This design was run with a modified .lib file in place of the original IHP SG13G2 PDK's. Gate delays, capacitances and power were changed (see the excerpt below), so these are not the results of the original IHP SG13G2. The PDK's .lef, .gds and wire RC files are unchanged.

$ cat config.mk
export PLATFORM = ihp-sg13g2
export DESIGN_NAME = vga_timing_gen
export DESIGN_NICKNAME = d
export VERILOG_FILES = /design/src/rtl/vga_timing_gen.sv
export SDC_FILE = /design/constraint.sdc
export NUM_CORES = 1
export LEC_CHECK = 0
export ABC_AREA = 1
export BUFFER_PORTS_ARGS = -buffer_cell sg13g2_buf_4
export CAP_MARGIN = 20
export CORE_ASPECT_RATIO = 1.2
export CORE_MARGIN = 30
export CORE_UTILIZATION = 54
export DETAILED_ROUTE_END_ITERATION = 7
export HOLD_SLACK_MARGIN = 0.02
export LIB_FILES = /design/modified/sg13g2_stdcell_typ_1p20V_25C.lib
export PLACE_DENSITY = 0.76
export SYNTH_ARGS = -nofsm -noshare
export SYNTH_HDL_FRONTEND = slang
export SYNTH_SLANG_ARGS = --single-unit
$ cat constraint.sdc
create_clock -name clk -period 1.7 [get_ports clk]
set_clock_uncertainty 0.05 [all_clocks]
set_input_delay 0.17 -clock clk [delete_from_list [all_inputs] [get_ports clk]]
set_output_delay 0.17 -clock clk [all_outputs]
set_load 0.005 [all_outputs]
$ cat src/rtl/vga_timing_gen.sv
// vga_timing_gen: raster timing generator (pixel/line counters, syncs, blanking).
// Every output is registered from the *next* counter value, so it lines up
// with the count being loaded on that edge (zero latency relative to the count).
// Optional feature macro: VGA_FRAME_CNT_EN adds an 8-bit frame_cnt output.
module vga_timing_gen #(
  parameter int H_ACTIVE = 640,
  parameter int H_FP     = 16,
  parameter int H_SYNC   = 96,
  parameter int H_BP     = 48,
  parameter int V_ACTIVE = 480,
  parameter int V_FP     = 10,
  parameter int V_SYNC   = 2,
  parameter int V_BP     = 33,
  parameter bit SYNC_POL = 1'b0
) (
  input  logic       clk,
  input  logic       rst,
  input  logic       pix_clk,
  output logic [9:0] pix_x,
  output logic [8:0] pix_y,
  output logic       h_sync,
  output logic       v_sync,
  output logic       video_on,
  output logic       line_start,
  output logic       frame_start
`ifdef VGA_FRAME_CNT_EN
  , output logic [7:0] frame_cnt
`endif
);

  localparam logic [9:0] H_ACT  = 10'(H_ACTIVE);
  localparam logic [9:0] V_ACT  = 10'(V_ACTIVE);
  localparam logic [9:0] H_LAST = 10'(H_ACTIVE + H_FP + H_SYNC + H_BP - 1);
  localparam logic [9:0] V_LAST = 10'(V_ACTIVE + V_FP + V_SYNC + V_BP - 1);
  localparam logic [9:0] HS_BEG = 10'(H_ACTIVE + H_FP);
  localparam logic [9:0] HS_END = 10'(H_ACTIVE + H_FP + H_SYNC - 1);
  localparam logic [9:0] VS_BEG = 10'(V_ACTIVE + V_FP);
  localparam logic [9:0] VS_END = 10'(V_ACTIVE + V_FP + V_SYNC - 1);

  logic [9:0] h_cnt, v_cnt;
  logic [9:0] h_nxt, v_nxt;
  logic       h_wrap, v_wrap, vis_nxt;

  // Next raster position; outputs are decoded from this so they match the new count.
  always_comb begin
    h_wrap  = (h_cnt == H_LAST);
    v_wrap  = (v_cnt == V_LAST);
    h_nxt   = h_wrap ? 10'd0 : h_cnt + 10'd1;
    v_nxt   = v_cnt;
    if (h_wrap) v_nxt = v_wrap ? 10'd0 : v_cnt + 10'd1;
    vis_nxt = (h_nxt < H_ACT) && (v_nxt < V_ACT);
  end

  // Counters and registered outputs; everything holds while pix_clk is low
  // except the start pulses, which must drop after one clk.
  always_ff @(posedge clk or posedge rst) begin
    if (rst) begin
      h_cnt       <= '0;
      v_cnt       <= '0;
      pix_x       <= '0;
      pix_y       <= '0;
      video_on    <= 1'b1;
      h_sync      <= ~SYNC_POL;
      v_sync      <= ~SYNC_POL;
      line_start  <= 1'b0;
      frame_start <= 1'b0;
    end else if (pix_clk) begin
      h_cnt       <= h_nxt;
      v_cnt       <= v_nxt;
      // Blanking forces zero so the 9-bit pix_y never aliases a visible row.
      pix_x       <= vis_nxt ? h_nxt : 10'd0;
      pix_y       <= vis_nxt ? v_nxt[8:0] : 9'd0;
      video_on    <= vis_nxt;
      h_sync      <= ((h_nxt >= HS_BEG) && (h_nxt <= HS_END)) ? SYNC_POL : ~SYNC_POL;
      // v_nxt only moves on an h wrap, so v_sync changes only then.
      v_sync      <= ((v_nxt >= VS_BEG) && (v_nxt <= VS_END)) ? SYNC_POL : ~SYNC_POL;
      line_start  <= h_wrap;
      frame_start <= h_wrap && v_wrap;
    end else begin
      line_start  <= 1'b0;
      frame_start <= 1'b0;
    end
  end

`ifdef VGA_FRAME_CNT_EN
  // Frame counter steps on the same edge that raises frame_start; wraps 255->0.
  always_ff @(posedge clk or posedge rst) begin
    if (rst)                          frame_cnt <= '0;
    else if (pix_clk && h_wrap && v_wrap) frame_cnt <= frame_cnt + 8'd1;
  end
`endif

endmodule
$ cat ihp-sg13g2_excerpts/config.mk
# Some lines of ihp-sg13g2/config.mk
# The design's config.mk overrides what is set with ?=.
export DONT_USE_CELLS += \
sg13g2_lgcp_1 \
sg13g2_sighold \
sg13g2_slgcp_1 \
sg13g2_dfrbp_2
export MIN_ROUTING_LAYER    ?= Metal2
export MAX_ROUTING_LAYER    ?= Metal5
$ cat ihp-sg13g2_excerpts/tech.lef
# Some lines of ihp-sg13g2/lef/sg13g2_tech.lef
LAYER Metal2
  TYPE ROUTING ;
  DIRECTION VERTICAL ;
  PITCH 0.48 ;
  WIDTH 0.20 ;
END Metal2
LAYER Metal3
  TYPE ROUTING ;
  DIRECTION HORIZONTAL ;
  PITCH 0.42 ;
  WIDTH 0.20 ;
END Metal3
LAYER Metal4
  TYPE ROUTING ;
  DIRECTION VERTICAL ;
  PITCH 0.48 ;
  WIDTH 0.20 ;
END Metal4
LAYER Metal5
  TYPE ROUTING ;
  DIRECTION HORIZONTAL ;
  PITCH 0.42 ;
  WIDTH 0.20 ;
END Metal5
# Some lines of ihp-sg13g2/lef/sg13g2_stdcell.lef
SITE CoreSite
  CLASS CORE ;
  SIZE 0.48 BY 3.78 ;
END CoreSite
$ cat ihp-sg13g2_excerpts/setRC.tcl
# Some lines of ihp-sg13g2/setRC.tcl
# Resistance in kohm and capacitance in pF, per um of wire. Final timing uses extracted values instead.
set_layer_rc -layer Metal2 -resistance 2.53519E-03 -capacitance 1.69121E-04
set_layer_rc -layer Metal3 -resistance 1.54329E-03 -capacitance 1.82832E-04
set_layer_rc -layer Metal4 -resistance 6.31424E-04 -capacitance 1.66454E-04
set_layer_rc -layer Metal5 -resistance 6.84051E-04 -capacitance 8.57431E-05
set_wire_rc -signal -resistance 2.07259E-03 -capacitance 1.73072E-04
set_wire_rc -clock -resistance 2.48603E-03 -capacitance 1.44812E-04
$ cat ihp-sg13g2_excerpts/modified/cells.lib
/* modified .lib (not the original values) */
/* An excerpt, not the whole library; the values are the modified ones that the flow read. Cells:
   for some kinds of gate, the type with the most instances after synthesis of the first run. It
   also covers part of the worst setup path after synthesis of the first run. Delay tables are given
   for some arcs of that path, cut to the rows and columns near its slews and loads. The other
   tables are samples, cut to their first index points. Other cells, attributes and tables are
   omitted. */
/* /design/modified/sg13g2_stdcell_typ_1p20V_25C.lib (modified) */
library (sg13g2_stdcell_typ_1p20V_25C) {
  delay_model : table_lookup;
  capacitive_load_unit (1,pf);
  leakage_power_unit : "1pW";
  time_unit : "1ns";
  voltage_unit : "1V";
  nom_voltage : 1.2;
  power_lut_template (POWER_7x7ds1) {
    variable_1 : input_transition_time;
    variable_2 : total_output_net_capacitance;
  }
  lu_table_template (TIMING_DELAY_7x7ds1) {
    variable_1 : input_net_transition;
    variable_2 : total_output_net_capacitance;
  }
  power_lut_template (passive_POWER_7x1ds1) {
    variable_1 : input_transition_time;
  }
  cell (sg13g2_a21oi_1) {
    area : 9.072;
    cell_leakage_power : 206.059;
    pin (Y) {
      direction : "output";
      function : "!((A1*A2)+B1)";
      timing () {
        related_pin : "A1";
        timing_sense : negative_unate;
        timing_type : combinational;
        cell_rise (TIMING_DELAY_7x7ds1) {
          index_1 ("0.0186, 0.0966, 0.174");
          index_2 ("0.001, 0.0234");
          values ( \
            "0.0483175, 0.184064", \
            "0.0748272, 0.217497", \
            "0.0893387, 0.245606" \
          );
        }
      }
    }
    pin (A1) {
      direction : "input";
      capacitance : 0.00289336;
      rise_capacitance : 0.00286648;
      fall_capacitance : 0.00292024;
    }
    pin (A2) {
      direction : "input";
      capacitance : 0.00292751;
      rise_capacitance : 0.00297199;
      fall_capacitance : 0.00288303;
    }
    pin (B1) {
      direction : "input";
      capacitance : 0.00276316;
      rise_capacitance : 0.00283085;
      fall_capacitance : 0.00269548;
    }
  }
  cell (sg13g2_buf_1) {
    area : 7.2576;
    cell_leakage_power : 174.301;
    pin (X) {
      direction : "output";
      function : "A";
    }
    pin (A) {
      direction : "input";
      capacitance : 0.00212759;
      rise_capacitance : 0.00215517;
      fall_capacitance : 0.00210001;
    }
  }
  cell (sg13g2_buf_8) {
    area : 23.5872;
    pin (X) {
      direction : "output";
      function : "A";
      timing () {
        related_pin : "A";
        timing_sense : positive_unate;
        timing_type : combinational;
        cell_fall (TIMING_DELAY_7x7ds1) {
          index_1 ("0.0186, 0.0966, 0.174");
          index_2 ("0.001, 0.1872");
          values ( \
            "0.0548455, 0.111868", \
            "0.0871723, 0.145247", \
            "0.108695, 0.168653" \
          );
        }
      }
    }
    pin (A) {
      direction : "input";
      capacitance : 0.00805183;
      rise_capacitance : 0.00818632;
      fall_capacitance : 0.00791736;
    }
  }
  cell (sg13g2_dfrbpq_1) {
    area : 48.9888;
    cell_leakage_power : 775.984;
    pin (Q) {
      direction : "output";
      function : "IQ";
      timing () {
        related_pin : "CLK";
        timing_sense : non_unate;
        timing_type : rising_edge;
        cell_rise (TIMING_DELAY_7x7ds1) {
          index_1 ("0.0186, 0.0966");
          index_2 ("0.001, 0.0234, 0.039");
          values ( \
            "0.142244, 0.201616, 0.241034", \
            "0.176434, 0.236329, 0.275852" \
          );
        }
      }
    }
    pin (CLK) {
      direction : "input";
      capacitance : 0.00204956;
      rise_capacitance : 0.00219732;
      fall_capacitance : 0.00187718;
      internal_power () {
        rise_power (passive_POWER_7x1ds1) {
          index_1 ("0.0186, 0.0966, 0.174");
          values ( \
            "0.00894791, 0.00863501, 0.00865639" \
          );
        }
      }
    }
    pin (D) {
      direction : "input";
      capacitance : 0.00105052;
      rise_capacitance : 0.00104305;
      fall_capacitance : 0.00105799;
    }
    pin (RESET_B) {
      direction : "input";
      capacitance : 0.00376413;
      rise_capacitance : 0.00377148;
      fall_capacitance : 0.003758;
    }
    ff (IQ,IQN) {
      clear : "RESET_B'";
      clocked_on : "CLK";
      next_state : "D";
    }
  }
  cell (sg13g2_inv_1) {
    area : 5.4432;
    cell_leakage_power : 85.0543;
    pin (Y) {
      direction : "output";
      function : "!(A)";
      internal_power () {
        related_pin : "A";
        rise_power (POWER_7x7ds1) {
          index_1 ("0.0186, 0.0966");
          index_2 ("0.001, 0.0234");
          values ( \
            "0.00142727, 0.00183538", \
            "0.00142684, 0.0016082" \
          );
        }
      }
    }
    pin (A) {
      direction : "input";
      capacitance : 0.00200722;
      rise_capacitance : 0.00204344;
      fall_capacitance : 0.001971;
    }
  }
  cell (sg13g2_inv_2) {
    area : 7.2576;
    pin (Y) {
      direction : "output";
      function : "!(A)";
      timing () {
        related_pin : "A";
        timing_sense : negative_unate;
        timing_type : combinational;
        cell_rise (TIMING_DELAY_7x7ds1) {
          index_1 ("0.0186, 0.0966");
          index_2 ("0.001, 0.0468");
          values ( \
            "0.0194912, 0.0918893", \
            "0.0366932, 0.13812" \
          );
        }
      }
    }
    pin (A) {
      direction : "input";
      capacitance : 0.00397242;
      rise_capacitance : 0.00404348;
      fall_capacitance : 0.00390135;
    }
  }
  cell (sg13g2_nand2_1) {
    area : 7.2576;
    cell_leakage_power : 144.617;
    pin (Y) {
      direction : "output";
      function : "!(A*B)";
    }
    pin (A) {
      direction : "input";
      capacitance : 0.00268391;
      rise_capacitance : 0.00272271;
      fall_capacitance : 0.00264512;
    }
    pin (B) {
      direction : "input";
      capacitance : 0.00276965;
      rise_capacitance : 0.00287931;
      fall_capacitance : 0.00265999;
    }
  }
  cell (sg13g2_nand2_2) {
    area : 10.8864;
    pin (Y) {
      direction : "output";
      function : "!(A*B)";
      timing () {
        related_pin : "A";
        timing_sense : negative_unate;
        timing_type : combinational;
        cell_fall (TIMING_DELAY_7x7ds1) {
          index_1 ("0.0186, 0.0966, 0.174");
          index_2 ("0.001, 0.0468, 0.078");
          values ( \
            "0.0288694, 0.133626, 0.202784", \
            "0.0506108, 0.17668, 0.246679", \
            "0.0628778, 0.214077, 0.288369" \
          );
        }
      }
    }
    pin (A) {
      direction : "input";
      capacitance : 0.00520021;
      rise_capacitance : 0.00528632;
      fall_capacitance : 0.0051141;
    }
    pin (B) {
      direction : "input";
      capacitance : 0.00531321;
      rise_capacitance : 0.00553565;
      fall_capacitance : 0.00509077;
    }
  }
  cell (sg13g2_nor2_1) {
    area : 7.2576;
    cell_leakage_power : 103.654;
    pin (Y) {
      direction : "output";
      function : "!(A+B)";
      internal_power () {
        related_pin : "B";
        rise_power (POWER_7x7ds1) {
          index_1 ("0.0186, 0.0966");
          index_2 ("0.001, 0.0234, 0.039");
          values ( \
            "0.00188939, 0.00224278, 0.0022449", \
            "0.00181883, 0.00202853, 0.00205858" \
          );
        }
      }
    }
    pin (A) {
      direction : "input";
      capacitance : 0.00234132;
      rise_capacitance : 0.00231938;
      fall_capacitance : 0.00236327;
    }
    pin (B) {
      direction : "input";
      capacitance : 0.00224768;
      rise_capacitance : 0.00230443;
      fall_capacitance : 0.00219091;
    }
  }
  cell (sg13g2_nor3_2) {
    area : 16.3296;
    pin (Y) {
      direction : "output";
      function : "!(A+B+C)";
      timing () {
        related_pin : "B";
        timing_sense : negative_unate;
        timing_type : combinational;
        cell_rise (TIMING_DELAY_7x7ds1) {
          index_1 ("0.0186, 0.0966");
          index_2 ("0.001, 0.0468, 0.078");
          values ( \
            "0.052405, 0.21821, 0.329382", \
            "0.0722873, 0.241775, 0.353387" \
          );
        }
      }
    }
    pin (A) {
      direction : "input";
      capacitance : 0.00443496;
      rise_capacitance : 0.00438431;
      fall_capacitance : 0.00448561;
    }
    pin (B) {
      direction : "input";
      capacitance : 0.00442889;
      rise_capacitance : 0.00442762;
      fall_capacitance : 0.00443015;
    }
    pin (C) {
      direction : "input";
      capacitance : 0.00429032;
      rise_capacitance : 0.00442223;
      fall_capacitance : 0.00415842;
    }
  }
  cell (sg13g2_o21ai_1) {
    area : 9.072;
    cell_leakage_power : 149.435;
    pin (Y) {
      direction : "output";
      function : "!((A1+A2)*B1)";
      timing () {
        related_pin : "A1";
        timing_sense : negative_unate;
        timing_type : combinational;
        cell_rise (TIMING_DELAY_7x7ds1) {
          index_1 ("0.0186, 0.0966, 0.174");
          index_2 ("0.001, 0.0234, 0.039");
          values ( \
            "0.0929097, 0.310842, 0.460068", \
            "0.132534, 0.355884, 0.505504", \
            "0.158299, 0.394433, 0.544601" \
          );
        }
      }
    }
    pin (A1) {
      direction : "input";
      capacitance : 0.00273096;
      rise_capacitance : 0.00280599;
      fall_capacitance : 0.00265593;
    }
    pin (A2) {
      direction : "input";
      capacitance : 0.00270589;
      rise_capacitance : 0.00285731;
      fall_capacitance : 0.00255446;
    }
    pin (B1) {
      direction : "input";
      capacitance : 0.0025998;
      rise_capacitance : 0.00267269;
      fall_capacitance : 0.00252691;
    }
  }
  cell (sg13g2_xnor2_1) {
    area : 14.5152;
    cell_leakage_power : 260.988;
    pin (Y) {
      direction : "output";
      function : "!(A^B)";
      timing () {
        related_pin : "A";
        timing_sense : non_unate;
        timing_type : combinational;
        cell_rise (TIMING_DELAY_7x7ds1) {
          index_1 ("0.0186, 0.0966, 0.174");
          index_2 ("0.001, 0.0234");
          values ( \
            "0.0630995, 0.216241", \
            "0.0950478, 0.253556", \
            "0.114895, 0.285786" \
          );
        }
      }
    }
    pin (A) {
      direction : "input";
      capacitance : 0.00404769;
      rise_capacitance : 0.00407159;
      fall_capacitance : 0.00402379;
    }
    pin (B) {
      direction : "input";
      capacitance : 0.00366358;
      rise_capacitance : 0.00367892;
      fall_capacitance : 0.00364825;
    }
  }
}
Results with the modified .lib:
Word level (Yosys, flattened, before mapping)
Cells that the tools add are included.
Widths: inputs -> output; s select.
Cells by class
  $add $sub $neg: 2
  multiply operators: 0
  divide/modulo/power cells: 0
  $lt $le $gt $ge: 6
  eq/ne operators: 2
  shift-type cells: 0
  multiplexer cells: 9
  bitwise operators: 0
  reductions and logical operators: 4
Operator list (count)
  $mux 10: 4
  $add 10x1->10 const B: 2
  $eq 10x10->1 const B: 2
  $ge 10x10->1 const B: 1
  $ge 10x9->1 const B: 1
  $le 10x10->1 const B: 1
  $le 10x9->1 const B: 1
  $lt 10x10->1 const B: 1
  $lt 10x9->1 const B: 1
  $mux 9: 1
  $logic_and 1x1->1: 4
  $mux 1: 4
Storage, ports and cells
  flip-flop bits (word level): 44
  latch bits: 0
  memory bits (writable): 0
  bits in read-only memories: 0
  bits of input ports: 3
  output and inout port bits: 24
  word-level logic and storage cells: 32
  memories: 0

Depth between registers and ports, before layout
Gate-level depths: netlist of the first run.
  depth in word-level cells: 6
  depth in mapped cells: 14
  gate-level depth less buffers: 14

Worst setup path after synthesis of the first run
OpenSTA, ideal clock, no wires.
  path kind: flip-flop to flip-flop
  start point: register h_cnt[0]
  end point: register pix_x[6]
  setup time: 0.103 ns
  arrival time: 1.062 ns
  data required time: 1.547 ns
  setup slack: 0.485 ns
  stages on the path, launching flop included: 14
  path buffers: 1
  clock period less this slack: 1.215 ns
  path through: dfrbpq_1 > nand2_2 > nor3_2 > nand3_1 > nor4_2 > nand2_2 > nor2_2 > nor2b_1 > nor2_2 > nor2_2 > buf_8 > nor3_2 > nor2b_2 > inv_2
Between the ends
  longest elaborated chain between the ends: 5
  elaborated cells on any way between the ends: 8
  those cells by class: 1 x add/sub; 2 x order compare; 1 x eq/ne; 3 x mux; 1 x reduce/logical
Ends and longest elaborated chain
  start: declaration: line 40  | logic [9:0] h_cnt, v_cnt;
  start signal: assignment: line 68  | h_cnt <= h_nxt;
  $add 10x1->10 or $eq 10x10->1 (tied branches): line 48, 46
  $mux 10, on equally long branches: line 48, 50
  $lt 10x10->1 or $lt 10x9->1 (tied branches): line 51  | vis_nxt = (h_nxt < H_ACT) && (v_nxt < V_ACT);
  $logic_and 1x1->1: line 51
  $mux 10 *: line 71  | pix_x <= vis_nxt ? h_nxt : 10'd0;
  end signal: assignment: line 71
  end: declaration: line 19  | output logic [9:0] pix_x,
Every way passes the cells marked *; elsewhere a longest branch is shown, timed or not.
A chain may end at the register's enable or synchronous reset.

Worst setup path in the final report of the first run
  start point: register h_cnt[0]
  end point: register pix_y[0]
Between the ends
  longest elaborated chain between the ends: 5
  elaborated cells on any way between the ends: 8
  those cells by class: 1 x add/sub; 2 x order compare; 1 x eq/ne; 3 x mux; 1 x reduce/logical
Ends and longest elaborated chain
  $add 10x1->10 or $eq 10x10->1 (tied branches): line 48, 46
  $mux 10, on equally long branches: line 48, 50
  $lt 10x10->1 or $lt 10x9->1 (tied branches): line 51
  $logic_and 1x1->1: line 51
  $mux 9 *: line 72  | pix_y <= vis_nxt ? v_nxt[8:0] : 9'd0;
  end signal: assignment: line 72
  end: declaration: line 20  | output logic [8:0] pix_y,
Marked as above.

Cells and area after synthesis of the first run, for the excerpt's cell types
Instances and area
  inv_1: count 50, area 272.2 um2
  dfrbpq_1: count 44, area 2155.5 um2
  nor2_1: count 42, area 304.8 um2
  nand2_1: count 31, area 225.0 um2
  a21oi_1: count 17, area 154.2 um2
  o21ai_1: count 14, area 127.0 um2
  inv_2: count 13, area 94.3 um2
  nor3_2: count 12, area 196.0 um2
  nand2_2: count 4, area 43.5 um2
  buf_1: count 4, area 29.0 um2
  xnor2_1: count 3, area 43.5 um2
  buf_8: count 1, area 23.6 um2
  other types (13): count 59, area 638.6 um2
  total: count 294, area 4307.3 um2

Cell delays on the worst setup path before layout of the first run
OpenSTA, ideal clock, no wires.
Start of the path
  path kind: flip-flop to flip-flop
  clock arrival at the launching flip-flop: 0.0000 ns
Arcs
  dfrbpq_1: pins CLK->Q, transitions rise->rise, input transition 0.0000 ns, fanout 5, load capacitance 0.0170 pF, arc delay 0.1763 ns, arrival at the output 0.1763 ns
  nand2_2: pins A->Y, transitions rise->fall, input transition 0.0713 ns, fanout 4, load capacitance 0.0134 pF, arc delay 0.0758 ns, arrival at the output 0.2521 ns
  nor3_2: pins C->Y, transitions fall->rise, input transition 0.0622 ns, fanout 4, load capacitance 0.0104 pF, arc delay 0.0830 ns, arrival at the output 0.3351 ns
  nand3_1: pins B->Y, transitions rise->fall, input transition 0.0861 ns, fanout 4, load capacitance 0.0121 pF, arc delay 0.1525 ns, arrival at the output 0.4876 ns
  nor4_2: pins D->Y, transitions fall->rise, input transition 0.1346 ns, fanout 3, load capacitance 0.0099 pF, arc delay 0.1219 ns, arrival at the output 0.6095 ns
  nand2_2: pins A->Y, transitions rise->fall, input transition 0.1260 ns, fanout 5, load capacitance 0.0154 pF, arc delay 0.0979 ns, arrival at the output 0.7074 ns
  nor2_2: pins B->Y, transitions fall->rise, input transition 0.0770 ns, fanout 2, load capacitance 0.0046 pF, arc delay 0.0478 ns, arrival at the output 0.7552 ns
  nor2b_1: pins A->Y, transitions rise->fall, input transition 0.0388 ns, fanout 1, load capacitance 0.0042 pF, arc delay 0.0289 ns, arrival at the output 0.7841 ns
  nor2_2: pins B->Y, transitions fall->rise, input transition 0.0226 ns, fanout 2, load capacitance 0.0065 pF, arc delay 0.0397 ns, arrival at the output 0.8238 ns
  nor2_2: pins B->Y, transitions rise->fall, input transition 0.0366 ns, fanout 6, load capacitance 0.0196 pF, arc delay 0.0415 ns, arrival at the output 0.8653 ns
  buf_8: pins A->X, transitions fall->fall, input transition 0.0545 ns, fanout 10, load capacitance 0.0422 pF, arc delay 0.0824 ns, arrival at the output 0.9477 ns
  nor3_2: pins B->Y, transitions fall->rise, input transition 0.0281 ns, fanout 1, load capacitance 0.0045 pF, arc delay 0.0675 ns, arrival at the output 1.0152 ns
  nor2b_2: pins A->Y, transitions rise->fall, input transition 0.0567 ns, fanout 1, load capacitance 0.0039 pF, arc delay 0.0274 ns, arrival at the output 1.0426 ns
  inv_2: pins A->Y, transitions fall->rise, input transition 0.0200 ns, fanout 1, load capacitance 0.0010 pF, arc delay 0.0199 ns, arrival at the output 1.0625 ns
End of the path
  arrival time: 1.0625 ns
  data required time: 1.5474 ns
  setup slack: 0.4849 ns

Results with the modified .lib:
==> run metrics, run 1 <==
drt drc 0; postcts setup bufs 0; total grt overflow 0; first-pass GRT wire length 11600 um; largest family of logic cells by synthesized area simple AND/OR/NAND/NOR gates; Power Density 483 nW/um^2; CTS Buffer Depth 2; Ys Warns 1; Syn Nets 297; initial core utilization ~56%; setup tns final 0 ps; n_taps 0; CTS tree done; wire per inst 21.3 um; Most used DFF post-synth dfrbpq_1; Compound-Gate Fraction of Synth Area under 10%; Pins Over Slew Limit 0; Total Nets Final 345; H-tree depth 3; xor/xnor share of the synthesized area under 10%; drt pass-1 iters 4; Final Setup Violations 0; DR iter-0 viols 134; final antenna diode count 0; Yosys cell types 25; Syn Inst Count 294; Max IR drop VDD 0.00542 V; Req. time, crit path 1740 ps; simple-gate area share of the yosys netlist 31.0%; CTS Hold Buffers Added 0; max-fanout violation count 0; commonest non-fill, non-tap cells in the layout 50 x inv_1, 44 x dfrbpq_1, 42 x nor2_1, 36 x buf_4, 31 x nand2_1; share of cells above drive strength 1 24.7%; Startpoint Class flop; via/cell ratio between 5 and 6; worst skew pair latency 190 ps; Worst-path clk slew 40 ps; Die Height ~160 um; Root Driver buf_4; post-route ant nets 0; worst endpoint data arrival time between 1500 and 2000 ps; post-detail-place hpwl approximately 5800 um; Max Cap Violations 0; RSZ-0062 raised after global routing no; Hold WC Path Type input pin to asynchronous set/reset pin; vias in the first global route 1933; drt total wl 7330 um; Post-Syn Area approximately 4300 um^2; final period utilization around 90%; post_cts resized 0; largest net degree at the start of global routing 9; CP endpoint kind flop; number of synthesized register bits 44; Place WS 120 ps; design area 4900 um^2; Seq/Total Area, Yosys 50.0%; I/O Buffers 26; endpoints failing hold 0; area grow syn2layout 13.7%; most common cell after layout, fill and taps aside inv_1; static leakage about 270 nW; DR vias 1894; final worst-path setup slack approximately 130 ps; max frequency 0.638 GHz; Die Width 142 um; I/O pins 27; clock tree sinks 44; Final min period 1570 ps; Placed Area roughly 4700 um^2; critical path type flop to flop; Worst Tran Pin Value 232 ps; core box area between 7000 and 8000 um^2; Max FO, Critical Path 8; die area 22300 um^2; GRT Total Usage under 10%; Rows 25; run status complete, no violations; Rel. slew slack about 91%; multiplexer share of the synthesized area 0%; GP Congestion 0.472; syn avg cell area around 15 um^2; antenna violations before repair 0; Layout fillers 404; CTS buffer count 9
stage by stage:
| stage | hold slack, ps | total power [mW] | utilization [%] | cells |
|---|---|---|---|---|
| 4_1_cts | 159 | 2.39 | 63.7 | 343 |
| 2_1_floorplan | 213 | 1.69 | - | 294 |
| 6_report | 171 | 2.36 | 63.9 | 344 |
| 5_1_grt | 161 | 2.49 | 63.9 | 344 |
| 3_3_place_gp | 225 | 1.91 | 61.6 | 330 |
| 3_5_place_dp | 233 | 1.92 | 61.6 | 330 |
state kept, by name (all words and copies together), names as in the netlist:
name	count
line_start	1
v_cnt	10
video_on	1
h_cnt	10
v_sync	1
h_sync	1
frame_start	1
pix_y	9
pix_x	10
cell usage after synthesis, types with 2 or more instances:
master	number	area share (%)
dfrbpq_1	44	50
buf_1	4	0.67
nand3_1	4	0.84
nor3_2	12	4.5
nor2b_2	11	3.2
o21ai_1	14	2.9
nor2_1	42	7.1
a22oi_1	3	0.76
inv_2	13	2.2
nand2_2	4	1.0
nand2_1	31	5.2
nor4_2	2	1.0
nor2b_1	8	1.7
a21oi_1	17	3.6
nor2_2	7	1.8
nand2b_1	2	0.42
nor3_1	14	2.9
nor4_1	4	1.0
inv_1	50	6.3
xnor2_1	3	1.0
metal layers:
metal | GRT usage, % | routed length [um] | up-vias | part of all wire [%]
Metal2 | 13.2 | 4270 | 800 | 58
Metal3 | 6.49 | 2740 | 52 | 37
Metal4 | 0.0830 | 320 | 0 | 4.4
Metal1 | - | - | 1042 | -
Metal5 | 0 | 0 | - | 0
worst max-delay path, cell delays in order (launching register included):
cell	delay (ps)
dfrbpq_1	210
nand2_2	100
nor3_2	110
nand3_1	120
buf_4	90
nor4_2	120
nand2_2	120
nor3_2	70
nor2_2	40
nor2_2	110
buf_1	200
nor3_1	70
nor2b_1	40
inv_1	30
power breakdown:
| part | switching (mW) | internal, mW |
|---|---|---|
| clock network | 0.200 | 0.265 |
| registers | 0.0857 | 1.35 |
| logic | 0.210 | 0.255 |
| total | 0.496 | 1.87 |
kinds of logic (layout without fill, tap and decap cells):
kind of cell | count (synthesis) | in the layout
xor+xnor | 3 | 3
simple gates | 142 | 142
compound gates | 34 | 34
buf+inv | 71 | 121
flops | 44 | 44
layout make-up:
type	count	area [um^2]	area share, %
clock buffer	13	160	3.26
sequential	44	2160	44.0
inverter	63	367	7.48
timing repair buffer	45	523	10.7
multi-input combinational	179	1690	34.6
worst paths after layout:
| check | cells after the start | start | endpoint | slack [ps] |
|---|---|---|---|---|
| max reg2reg | 13 | h_cnt[0]$_DFFE_PP0P_ | pix_y[0]$_DFFE_PP0P_ | 130 |
| min in group clk | 5 | pix_clk | pix_x[4]$_DFFE_PP0P_ | 180 |
| min reg2reg | 2 | pix_y[5]$_DFFE_PP0P_ | pix_y[5]$_DFFE_PP0P_ | 240 |
| max in group asynchronous | 4 | rst | v_cnt[4]$_DFFE_PP0P_ | 1050 |
| max | 13 | h_cnt[0]$_DFFE_PP0P_ | pix_y[0]$_DFFE_PP0P_ | 130 |
| min | 2 | rst | pix_y[7]$_DFFE_PP0P_ | 170 |
(Power assumes the default switching activity.)
==> run 2, diff against run 1 <==
--- a/config.mk
+++ b/config.mk
@@ -14,7 +14,7 @@
 export DETAILED_ROUTE_END_ITERATION = 7
 export HOLD_SLACK_MARGIN = 0.02
 export LIB_FILES = /design/modified/sg13g2_stdcell_typ_1p20V_25C.lib
-export PLACE_DENSITY = 0.76
+export PLACE_DENSITY = 0.79
 export SYNTH_ARGS = -nofsm -noshare
 export SYNTH_HDL_FRONTEND = slang
 export SYNTH_SLANG_ARGS = --single-unit
Results with the modified .lib:
==> run 2 against run 1 <==
Sequential power about the same. Critical path type unchanged. Total power shrank 0.27%. Core utilization rose by 0.24 points. Die area stayed put. Critical endpoint is now video_on$_DFFE_PP1P_. Hold slack worse by 50 ps. Non-clock buffer count unchanged. Register-to-register slack gained 20 ps. Maximum frequency is 0.97% higher. Sequential share of layout area is 0.16 points lower. Via count grew 0.79%.
==> run metrics, run 2 (synthesis results as in run 1) <==
run status complete, no violations; Critical Path Slowest Stage Cell dfrbpq_1; DR iter-0 viols 113; DR vias 1909; worst skew pair latency ~200 ps; commonest non-fill, non-tap cells in the layout 50 x inv_1, 44 x dfrbpq_1, 42 x nor2_1, 36 x buf_4, 31 x nand2_1; largest net degree at the start of global routing 9; Max IR drop VDD 0.00613 V; Final min period ~1600 ps; share of cells above drive strength 1 25.3%; initial core utilization 56.2%; Root Driver buf_4; CTS Buffer Depth 2; Pins Over Slew Limit 0; critical path type flop to flop; slowest cell delay on critical path 200 ps; Total Nets Final between 300 and 400; Startpoint Class flop; Critical Path Sink video_on$_DFFE_PP1P_; biggest regs h_cnt: 10 flops, pix_x: 10 flops, v_cnt: 10 flops; FF-to-FF End video_on$_DFFE_PP1P_; Core Util, Final 64.1%; CTS tree done; I/O Buffers 26; Worst Tran Pin Value 234 ps; n_taps 0; Hold WC Path Type input pin to flop; endpoints failing hold 0; Req. time, crit path 1740 ps; wire per inst 21.0 um; most common cell after layout, fill and taps aside inv_1; total grt overflow 0; final antenna diode count 0; GP Congestion about 0.47; Power Density ~480 nW/um^2; Metal4 global-route usage 0%; Rows 25; CP startpoint h_cnt[0]$_DFFE_PP0P_; CTS buffer count 9; Reg-to-Reg Start h_cnt[0]$_DFFE_PP0P_; clock tree sinks 44; Rel. slew slack 90.7%; Die Height 158 um; worst endpoint data arrival time 1590 ps; drt pass-1 iters 4; reg-to-reg slack, setup 150 ps; GRT Metal3 Usage 6.80%; max-fanout violation count 0; Metal2 Use GR 12.6%; Die Width 142 um; post-detail-place hpwl 5630 um; core box area 7670 um^2; Max Cap Violations 0; crit path cell chain nand2_2 -> nor3_2 -> nand3_1 -> buf_4 -> nor4_2 -> nand2_2 -> nor3_2 -> nor2_2 -> nor2_2 -> buf_8 -> nor2_1 -> nor2b_2 -> nor2b_2 -> inv_2; Worst-path clk slew 40 ps; final period utilization 91.2%; post-route ant nets 0; static leakage 268 nW; first-pass GRT wire length 11600 um; grt peak-use layer Metal2; die area 22300 um^2; WHS 122 ps; I/O pins 27; vias in the first global route approximately 2000; drt drc 0; H-tree depth 3; area grow syn2layout 14.2%; via/cell ratio 5.55; Final Setup Violations 0; number of cells on the worst reg-to-reg path 14; Max FO, Critical Path 8; GRT Total Usage 4.68%; antenna violations before repair 0; drt total wl around 7200 um; Hold Path Cell Cnt 2; CP endpoint kind flop; max frequency 0.645 GHz
[run 2: how the worst min path moves through the flow]
| stage | slack (ps) | from | to |
|---|---|---|---|
| after detailed placement | 230 | pix_x[7]$_DFFE_PP0P_ | pix_x[7]$_DFFE_PP0P_ |
| after CTS | 120 | pix_clk | h_cnt[8]$_DFFE_PP0P_ |
| after global placement | 230 | h_sync$_DFFE_PP1P_ | h_sync$_DFFE_PP1P_ |
| after global routing | 110 | pix_clk | h_cnt[8]$_DFFE_PP0P_ |
| after floorplan | 210 | h_sync$_DFFE_PP1P_ | h_sync$_DFFE_PP1P_ |
| final | 120 | pix_clk | h_cnt[8]$_DFFE_PP0P_ |
[run 2: worst max-delay path, delay by kind of cell (launching register included)]
family,cells,cell delay (ps)
buf+inv,3,220
flops,1,200
simple gates,11,970
[run 2: final cells by class]
class	instances	area (um^2)
clock buffer	13	160
multi-input combinational	179	1690
sequential	44	2160
fill	405	2750
timing repair buffer	45	541
inverter	63	367
[run 2: per-layer routing]
metal | up-vias | wire [um]
Metal3 | 29 | 2940
Metal5 | - | 0
Metal4 | 0 | 132
Metal2 | 840 | 4160
Metal1 | 1040 | -
[run 2: per-stage QoR]
stage | std cells | worst slack (ps) | cell area [um^2] | power [mW] | TNS, ps
global route | 344 | -0.566 | 4920 | 2.48 | -0.566
CTS | 342 | 121 | 4890 | 2.38 | 0
finish | 344 | 149 | 4920 | 2.36 | 0
global placement | 329 | 222 | 4730 | 1.90 | 0
detailed placement | 329 | 140 | 4730 | 1.92 | 0
floorplan | 294 | 485 | 4310 | 1.69 | 0
[run 2: what timing repair did]
action | 4_1_cts | 5_1_grt
endpoints found under the setup margin | 0 | 15
setup buffers | 0 | 2
gates resized for setup | 0 | 1
hold buffers | 0 | 0
[run 2: report_power, final]
| part | internal [mW] | switching [mW] |
|---|---|---|
| combinational | 0.255 | 0.214 |
| clock | 0.264 | 0.196 |
| sequential | 1.35 | 0.0793 |
| total | 1.87 | 0.490 |
==> run 3, diff against run 2 <==
--- a/config.mk
+++ b/config.mk
@@ -8,7 +8,7 @@
 export ABC_AREA = 1
 export BUFFER_PORTS_ARGS = -buffer_cell sg13g2_buf_4
 export CAP_MARGIN = 20
-export CORE_ASPECT_RATIO = 1.2
+export CORE_ASPECT_RATIO = 0.75
 export CORE_MARGIN = 30
 export CORE_UTILIZATION = 54
 export DETAILED_ROUTE_END_ITERATION = 7
Results with the modified .lib:
==> run 3 against run 2 <==
Total power is 0.60% higher. Via count grew 0.63%. Cell count up 0.29%. Sequential power hardly changed. Critical endpoint is now pix_y[2]$_DFFE_PP0P_. Largest power group unchanged. Highest routed layer unchanged.
==> run metrics, run 3 (synthesis results as in run 1) <==
run status complete, no violations; Metal4 wire len about 150 um; core box area 7770 um^2; max-fanout violation count 0; antenna violations before repair 0; Max FO, Critical Path 7; I/O Buffers 26; max frequency ~0.65 GHz; CTS Buffer Depth 2; wire length on Metal2 4110 um; area grow syn2layout 14.0%; post_cts resized 0; largest net degree at the start of global routing 9; via/cell ratio 5.57; final period utilization 89.8%; worst skew pair latency about 200 ps; share of cells above drive strength 1 25.2%; H-tree depth 3; biggest regs h_cnt: 10 flops, pix_x: 10 flops, v_cnt: 10 flops; Hold WC Path Type input pin to flop; drt pass-1 iters 4; I/O pins 27; Metal3 wire length 3350 um; Rows 20; GRT Total Usage 4.69%; Root Driver buf_4; setup tns final 0 ps; Worst-path clk slew roughly 40 ps; Most common cell on crit path nor2_2; post-route ant nets 0; Req. time, crit path 1740 ps; clock tree sinks 44; final antenna diode count 0; CTS buffer count 9; Max Cap Violations 0; CTS tree done; initial core utilization 55.5%; Die Width 163 um; crit path cell chain nand2_2 -> nor3_2 -> nand3_1 -> buf_4 -> nor4_2 -> nand2_2 -> nor2_2 -> nor2b_1 -> nor2_2 -> nor2_2 -> buf_1 -> nor3_1 -> nor2b_1 -> inv_1; critical path type flop to flop; Cells after DPL 330; Final min period 1530 ps; most common cell after layout, fill and taps aside inv_1; die area 22400 um^2; Critical Path Slowest Stage Cell dfrbpq_1; vias in the first global route 1962; Startpoint Class flop; endpoints failing hold 0; DR iter-0 viols 108; Non-Filler Instances 345; post-detail-place hpwl 5960 um; wire per inst 22.1 um; static leakage 274 nW; Final Setup Violations 0; RSZ-0062 raised after global routing no; Die Height 137 um; CP endpoint kind flop; Total Nets Final 346; drt total wl 7620 um; drt drc 0; Worst Tran Pin Value between 200 and 250 ps; slowest cell delay on critical path 210 ps; worst endpoint data arrival time 1570 ps; Rel. slew slack 90.9%; GP Congestion 0.486; commonest non-fill, non-tap cells in the layout 50 x inv_1, 44 x dfrbpq_1, 42 x nor2_1, 36 x buf_4, 31 x nand2_1; Max IR drop VDD 0.00434 V; first-pass GRT wire length 11900 um; Pins Over Slew Limit 0; n_taps 0; Power Density between 400 and 500 nW/um^2; total grt overflow 0; DR vias 1921; Layout fillers roughly 420
-- run 3: metal layers --
layer	GRT usage, %	share of wire [%]
Metal5	0	0
Metal4	0	2.0
Metal3	7.72	44
Metal2	11.4	54
-- run 3: final cells by class --
cell class | count | area [um^2] | share of cell area [%]
flip-flops and latches | 44 | 2160 | 43.9
multi-input cells | 179 | 1690 | 34.5
repair buffers | 46 | 533 | 10.9
inverters | 63 | 367 | 7.46
clock buffers | 13 | 160 | 3.25
-- run 3: report_power, final --
part	total, mW	switching [mW]	internal (mW)
Combinational	0.472	0.217	0.255
Sequential	1.43	0.0855	1.35
Clock	0.465	0.201	0.264
-- run 3: what timing repair did --
item                       in CTS  in global routing
hold buffers                    0                  0
setup endpoints to repair       0                 11
setup buffers                   0                  2
-- run 3: worst paths after layout --
path,endpoint,slack [ps],cells past startpoint,from
setup / recovery,pix_y[2]$_DFFE_PP0P_,170,14,h_cnt[0]$_DFFE_PP0P_
hold / removal,h_cnt[4]$_DFFE_PP0P_,190,5,pix_clk
setup reg to reg,pix_y[2]$_DFFE_PP0P_,170,14,h_cnt[0]$_DFFE_PP0P_
hold reg to reg,h_sync$_DFFE_PP1P_,250,2,h_sync$_DFFE_PP1P_
max in group asynchronous,pix_y[2]$_DFFE_PP0P_,970,4,rst
min in group asynchronous,h_cnt[9]$_DFFE_PP0P_,280,2,rst
-- run 3: through the flow --
step                      setup WS (ps)  util (%)  hold WS (ps)  total power [mW]  cell area, um^2
after floorplan                     485         -           213              1.69             4310
final                               173      63.2           190              2.37             4910
after global routing               22.3      63.2           182              2.48             4910
after CTS                           103      62.9           173              2.40             4890
after global placement              251      60.9           234              1.91             4730
after detailed placement            116      60.9           236              1.93             4730
-- run 3: critical path, delay by kind of cell, from the launching register on --
family	cells	cell delay [ps]
simple gates	11	900
buf+inv	3	270
flops	1	210
